`config.mk`:
```
export PLATFORM = asap7
export DESIGN_NAME = button_conditioner
export DESIGN_NICKNAME = d
export VERILOG_FILES = /design/src/rtl/synchro_pkg.sv /design/src/rtl/debounce_channel.sv /design/src/rtl/button_conditioner.sv
export SDC_FILE = /design/constraint.sdc
export NUM_CORES = 1
export LEC_CHECK = 0
export ABC_AREA = 1
export ABC_CLOCK_PERIOD_IN_PS = 190
export BUFFER_PORTS_ARGS = -buffer_cell BUFx2_ASAP7_75t_R
export CORE_UTILIZATION = 30
export CORNER = TC
export CTS_BUF_LIST = BUFx8_ASAP7_75t_R
export DETAILED_ROUTE_END_ITERATION = 8
export MAX_ROUTING_LAYER = M5
export PLACE_DENSITY = 0.51
export REMOVE_ABC_BUFFERS = 1
export SETUP_SLACK_MARGIN = 5.0
export SLEW_MARGIN = 10
export SYNTH_ARGS = -nofsm -noshare
export SYNTH_HDL_FRONTEND = slang
export SYNTH_HIERARCHICAL = 1
export SYNTH_MINIMUM_KEEP_SIZE = 0
export SYNTH_SLANG_ARGS = --single-unit
```
`constraint.sdc`:
```
# times in ps, capacitances in fF
create_clock -name CLK -period 190 [get_ports CLK]
set_input_delay 19 -clock CLK [delete_from_list [all_inputs] [get_ports CLK]]
set_output_delay 19 -clock CLK [all_outputs]
set_load 1 [all_outputs]
```
`src/rtl/synchro_pkg.sv`:
```
// Shared constants for the button conditioner and the synchro_register stage.
// Debounce lengths are in CLK cycles: short for simulation, 10 ms at 100 MHz for the board.
package synchro_pkg;

  localparam int DEBOUNCE_SIM = 4;
  localparam int DEBOUNCE_HW  = 1_000_000;

endpackage : synchro_pkg

```
`src/rtl/debounce_channel.sv`:
```
// One button: two-flop synchronizer followed by a symmetric debounce filter.
// ST follows the synchronized level only after it has differed from ST for DEBOUNCE_CYCLES cycles.
module debounce_channel
  import synchro_pkg::*;
#(
  parameter int DEBOUNCE_CYCLES = DEBOUNCE_SIM
) (
  input  logic CLK,
  input  logic RESET,
  input  logic RAW,
  output logic ST
);

  localparam int                CNT_W    = $clog2(DEBOUNCE_CYCLES + 1);
  localparam logic [CNT_W-1:0]  CNT_LAST = CNT_W'(DEBOUNCE_CYCLES - 1);

  logic             sync1;
  logic             sync2;
  logic [CNT_W-1:0] cnt;

  // NOTE: sequential state uses non-blocking assignments so sync1 -> sync2 forms a real two-stage shift.
  always_ff @(posedge CLK or posedge RESET) begin
    if (RESET) begin
      sync1 <= 1'b0;
      sync2 <= 1'b0;
    end else begin
      sync1 <= RAW;
      sync2 <= sync1;
    end
  end

  // Any cycle where sync2 agrees with ST throws away the partial count.
  always_ff @(posedge CLK or posedge RESET) begin
    if (RESET) begin
      ST  <= 1'b0;
      cnt <= '0;
    end else if (sync2 == ST) begin
      cnt <= '0;
    end else if (cnt == CNT_LAST) begin
      ST  <= sync2;
      cnt <= '0;
    end else begin
      cnt <= cnt + 1'b1;
    end
  end

endmodule : debounce_channel

```
`src/rtl/button_conditioner.sv`:
```
// Turns the two raw ZEROES/ONES buttons into clean, mutually exclusive command levels
// plus single-cycle press strobes for synchro_register.
module button_conditioner
  import synchro_pkg::*;
#(
  parameter int DEBOUNCE_CYCLES = DEBOUNCE_SIM
) (
  input  logic CLK,
  input  logic RESET,
  input  logic BTN_ZEROES_RAW,
  input  logic BTN_ONES_RAW,
  output logic ZEROES,
  output logic ONES,
  output logic ZEROES_PULSE,
  output logic ONES_PULSE,
  output logic CONFLICT
);

  logic st_z;
  logic st_o;
  logic zprev;
  logic oprev;

  debounce_channel #(
    .DEBOUNCE_CYCLES(DEBOUNCE_CYCLES)
  ) u_zeroes (
    .CLK  (CLK),
    .RESET(RESET),
    .RAW  (BTN_ZEROES_RAW),
    .ST   (st_z)
  );

  debounce_channel #(
    .DEBOUNCE_CYCLES(DEBOUNCE_CYCLES)
  ) u_ones (
    .CLK  (CLK),
    .RESET(RESET),
    .RAW  (BTN_ONES_RAW),
    .ST   (st_o)
  );

  // Both held means neither command is issued; the register stage must never see both.
  assign CONFLICT = st_z & st_o;
  assign ZEROES   = st_z & ~st_o;
  assign ONES     = st_o & ~st_z;

  always_ff @(posedge CLK or posedge RESET) begin
    if (RESET) begin
      zprev <= 1'b0;
      oprev <= 1'b0;
    end else begin
      zprev <= ZEROES;
      oprev <= ONES;
    end
  end

  // Strobes are taken on the arbitrated level, so a conflict ending also yields a pulse.
  assign ZEROES_PULSE = ZEROES & ~zprev;
  assign ONES_PULSE   = ONES & ~oprev;

endmodule : button_conditioner

```
==> Word level (Yosys, flattened, before mapping) <==
Index checks and enable logic that the tools add are counted.
{ "classes": {"add_sub_neg": 2, "eq_ne": 4, "n_mux": 4, "bitwise": 11, "n_reduce_logical": 2} }
{ "op_table": {"columns": ["operator", "n"], "rows": [
  ["$mux W3", 4],
  ["$add A3 B1 Y3 const B", 2],
  ["$eq A3 B2 Y1 const B", 2],
  ["$not A1 Y1", 6],
  ["$and A1 B1 Y1", 5],
  ["$reduce_and A2 Y1", 2],
  ["$eq A1 B1 Y1", 2]
]} }
{ "totals": {"regBits": 14, "inputBits": 4, "output_inout_bits": 5, "word_cells": 33} }

==> Longest topological paths before layout <==
{ "depth": {"ltp_word": 3, "ltp_mapped": 4, "mapped_depth_nobuf": 4} }

==> Modules after synthesis <==
Netlist, hierarchy kept.
{ "modules_own_cells": {"columns": ["mod", "instances", "cells_each", "area_each_um2", "seq_area_each_um2"], "rows": [
  ["debounce_channel", 2, 24, 4.184, 2.274],
  ["button_conditioner", 1, 13, 1.648, 0.758]
]} }

==> Least setup slack after synthesis <==
No wires, ideal clock.
{ "synth_path": {"path_kind": "register to register", "from": "register u_ones.ST", "to": "register u_ones.cnt[2]", "setup_ps": 28.1, "t_arrival_ps": 123.1, "required_ps": 161.9, "path_slack_ps": 38.7, "stages_incl_launch_ff": 3, "n_path_buf": 0, "period_less_slack_ps": 151.3, "path_cell_list": "DFFASRHQNx1 > XNOR2x1 > NOR3x2"} }
{ "synth_via": {"elab_chain_cells": 2} }
{ "synth_lines": {"columns": ["element", "line_no", "rtl"], "rows": [
  ["from (decl)", "debounce_channel.sv:11", "output logic ST"],
  ["from (signal assigned)", "debounce_channel.sv:40", "ST <= sync2;"],
  ["$eq A1 B1 Y1", "debounce_channel.sv:37", "end else if (sync2 == ST) begin"],
  ["$mux W3", "debounce_channel.sv:37", null],
  ["to (signal assigned)", "debounce_channel.sv:43", "cnt <= cnt + 1'b1;"],
  ["to (decl)", "debounce_channel.sv:19", "logic [CNT_W-1:0] cnt;"]
]} }
No other way between the ends.
A chain may end at the register's enable or synchronous reset.

==> Final worst setup path <==
{ "layout_path": {"from": "register u_ones.ST", "to": "output port ONES"} }
{ "layout_via": {"elab_chain_cells": 1} }
{ "layout_lines": {"columns": ["element", "line_no", "rtl"], "rows": [
  ["$and A1 B1 Y1", "button_conditioner.sv:45", "assign ONES = st_o & ~st_z;"],
  ["to (decl)", "button_conditioner.sv:13", "output logic ONES,"]
]} }
No other way between the ends.

==> results.py <==
metrics = {
    "global_routing": {
        "globalRouteOverflowTotal": 0,
        "grt_first_pass_wirelength_um": 224,
        "grt_max_degree": 9,
        "grt_usage": 0.0408,
        "grt_pass1_vias": 554,
    },
    "clocking": {
        "cts_buffers": 3,
        "cts_sinks": 14,
        "cts_tree": "done",
        "clock_latency_ps": 43,
        "clockBufferDepth": 2,
        "cts_htree_levels": 1,
        "clk_pin_slew_ps": 13,
        "clockRootBuffer": "BUFx8",
    },
    "outcome": {
        "status": "finished, violations left",
        "failed_checks": "negative setup slack",
    },
    "power_and_ir_drop": {
        "p_sw_frac": 0.365,
        "fin_total_pwr_w": 0.000391,
        "leakage_nw": 8.37,
        "clkPwrFrac": 0.257,
        "p_per_area_mw_per_mm2": 28200,
        "power.internal_w": 0.000248,
        "vdd_drop_max_uv": 11900,
        "combPwrFrac": 0.415,
        "seqPwrFrac": 0.327,
        "p_switching_w": 0.000143,
    },
    "timing": {
        "worst_slack_ps": -8.37,
        "timing.final.crit_share": 1.04,
        "hold_viol_final": 0,
        "tightest_slew_ps": 70.5,
        "max_freq_mhz": 5040,
        "setup_violations": 5,
        "slew_violations": 0,
        "slew_headroom": 0.780,
        "rsz0062_at_grt": "true",
        "period_needed_ps": 198,
        "tns_ps": -23.4,
        "skew_ps": 1.48,
    },
    "worst_setup_path": {
        "cp.required_ps": 171,
        "path_class": "flip-flop to output port",
        "crit_start": "u_ones/ST",
        "crit_arrival_ps": 179,
        "cp-end-kind": "output port",
        "rr_startpoint": "u_ones/ST",
        "start_kind": "flip-flop",
        "cp_max_fo": 5,
    },
    "drt": {
        "vias": 534,
        "drc_errors": 0,
        "m3WireLength_um": 57,
        "drtIter0Drc": 13,
        "dr.pass1.iters": 2,
        "routed_via_density": 3.93,
        "wl_m2_um": 47,
        "wirelength_um": 119,
        "ant_nets": 0,
        "route.m4.wl_um": 9,
        "detail_route.wl_per_cell_um": 0.875,
    },
    "final_layout": {
        "top_regs": "u_ones/cnt x3, u_zeroes/cnt x3",
        "fin_nets": 99,
        "postLayoutCoreUtil": 0.427,
        "drive_gt1_frac": 0.415,
        "area_delta_synth_final_pct": 38.4,
        "insertedDiodeCount": 0,
    },
    "synth": {
        "synth_top_area_frac": 0.530,
        "netlist_instances": 61,
        "yosys-top-cells-count": "14 x DFFASRHQNx1, 13 x INVx1, 6 x NOR2x2, 4 x NAND2x1",
        "ys_types": 15,
        "synthFlopType": "DFFASRHQNx1",
        "synth_most_common_cell": "DFFASRHQNx1",
        "ys_seq_elements": 14,
        "synth_warnings": 34,
        "syn_area_um2": 10.0,
        "synth_top_area_cell": "DFFASRHQNx1",
        "synth.avg_cell_area_um2": 0.164,
        "synth_seq_area_share": 0.530,
        "yosys-top-cells-area": "DFFASRHQNx1 53%, NOR2x2 8.7%, NOR3x2 5.8%",
        "ys_async_sr_fraction": 1.00,
    },
    "floorplanning": {
        "ios": 9,
        "initial_core_util": 0.309,
        "fp.coreArea_um2": 32.5,
        "die_x_um": 7.78,
        "die_y_um": 7.78,
        "die_area_um2": 60.5,
        "rows": 21,
    },
    "placement": {
        "dp_hpwl_um": 98.1,
        "port_buffers": 8,
        "place.gp.congestion": 0.478,
    },
    "worst_hold_path": {
        "holdCritPathClass": "primary input to async pin",
    },
    "job": {
        "cap_violations": 0,
    },
}
[per-stage QoR]
stage | instance area [um2] | instances | hold WS (ps) | setup slack [ps]
after floorplan | 10.5 | 72 | 2.96 | 38.7
after global placement | 12.3 | 122 | 24.4 | 28.0
after detailed placement | 12.3 | 122 | 24.5 | 27.7
after CTS | 13.9 | 136 | 6.35 | -8.79
after global routing | 13.9 | 136 | 7.33 | -15.9
final | 13.9 | 136 | 5.08 | -8.37
[critical path, stage by stage (launching register included)]
cell,delay (ps)
DFFASRHQNx1,65
INVx2,23
INVx2,14
NOR2x1,14
BUFx3,20
[worst paths after layout]
kind / end / slack (ps) / cells past startpoint
max: ONES / -8 / 4
min: u_ones/ST / 5 / 3
max reg2reg: u_ones/cnt[1] / 28 / 3
min reg2reg: u_ones/sync2 / 45 / 1
max in group asynchronous: zprev / 162 / 4
min in group CLK: u_zeroes/sync1 / 11 / 3
[power by group through the flow]
| stage | Combinational (W) | Sequential, W | Clock (W) |
|---|---|---|---|
| 2_1_floorplan | 0.000118 | 0.000130 | 0 |
| 3_3_place_gp | 0.000139 | 0.000131 | 0 |
| 3_5_place_dp | 0.000140 | 0.000132 | 0 |
| 4_1_cts | 0.000165 | 0.000128 | 0.000102 |
| 5_1_grt | 0.000171 | 0.000130 | 0.000105 |
| 6_report | 0.000162 | 0.000128 | 0.000101 |
[metal layers]
layer | part of all wire | GRT usage | up-vias
M1 | - | - | 216
M2 | 0.39 | 0.0657 | 293
M3 | 0.48 | 0.0555 | 18
M4 | 0.076 | 0.0147 | 7
M5 | 0.034 | 0.0196 | 0
M6 | 0 | - | 0
M7 | 0 | - | -
[logic make-up (layout without fill, tap and decap cells)]
logic type,after synthesis,after routing,share of synthesized area
and+or+nand+nor,19,19,0.271
buffers and inverters,19,41,0.0961
DFF,14,14,0.530
xor gates and xnor gates,4,4,0.0670
other,3,14,0.0131
AOI/OAI and AO/OA,2,2,0.0233
[layout by cell type (no fill, tap or decap), types with 3 or more instances in the layout]
cell type,synthesis,layout
BUFx8,0,4
NOR2x2,6,6
INVx2,3,3
BUFx2,0,9
BUFx3,0,9
TIEHIx1,3,14
INVx3,3,3
INVx1,13,13
NAND2x1,4,4
DFFASRHQNx1,14,14
[area by class of cell]
type	instances	area, um2
inverter	19	0.962
fill	180	18.6
timing repair buffer	18	1.44
clock buffer	4	0.700
multi-input combinational	25	3.62
tie	14	0.612
tap	42	1.22
sequential	14	5.31
[what timing repair did]
action,in CTS,in global routing
hold buffers,6,0
pin swaps,2,0
gates resized for setup,5,0
setup buffers,4,0
hold endpoints to repair,16,0
endpoints found under the setup margin,5,5
Power figures use the tool's default switching activity.
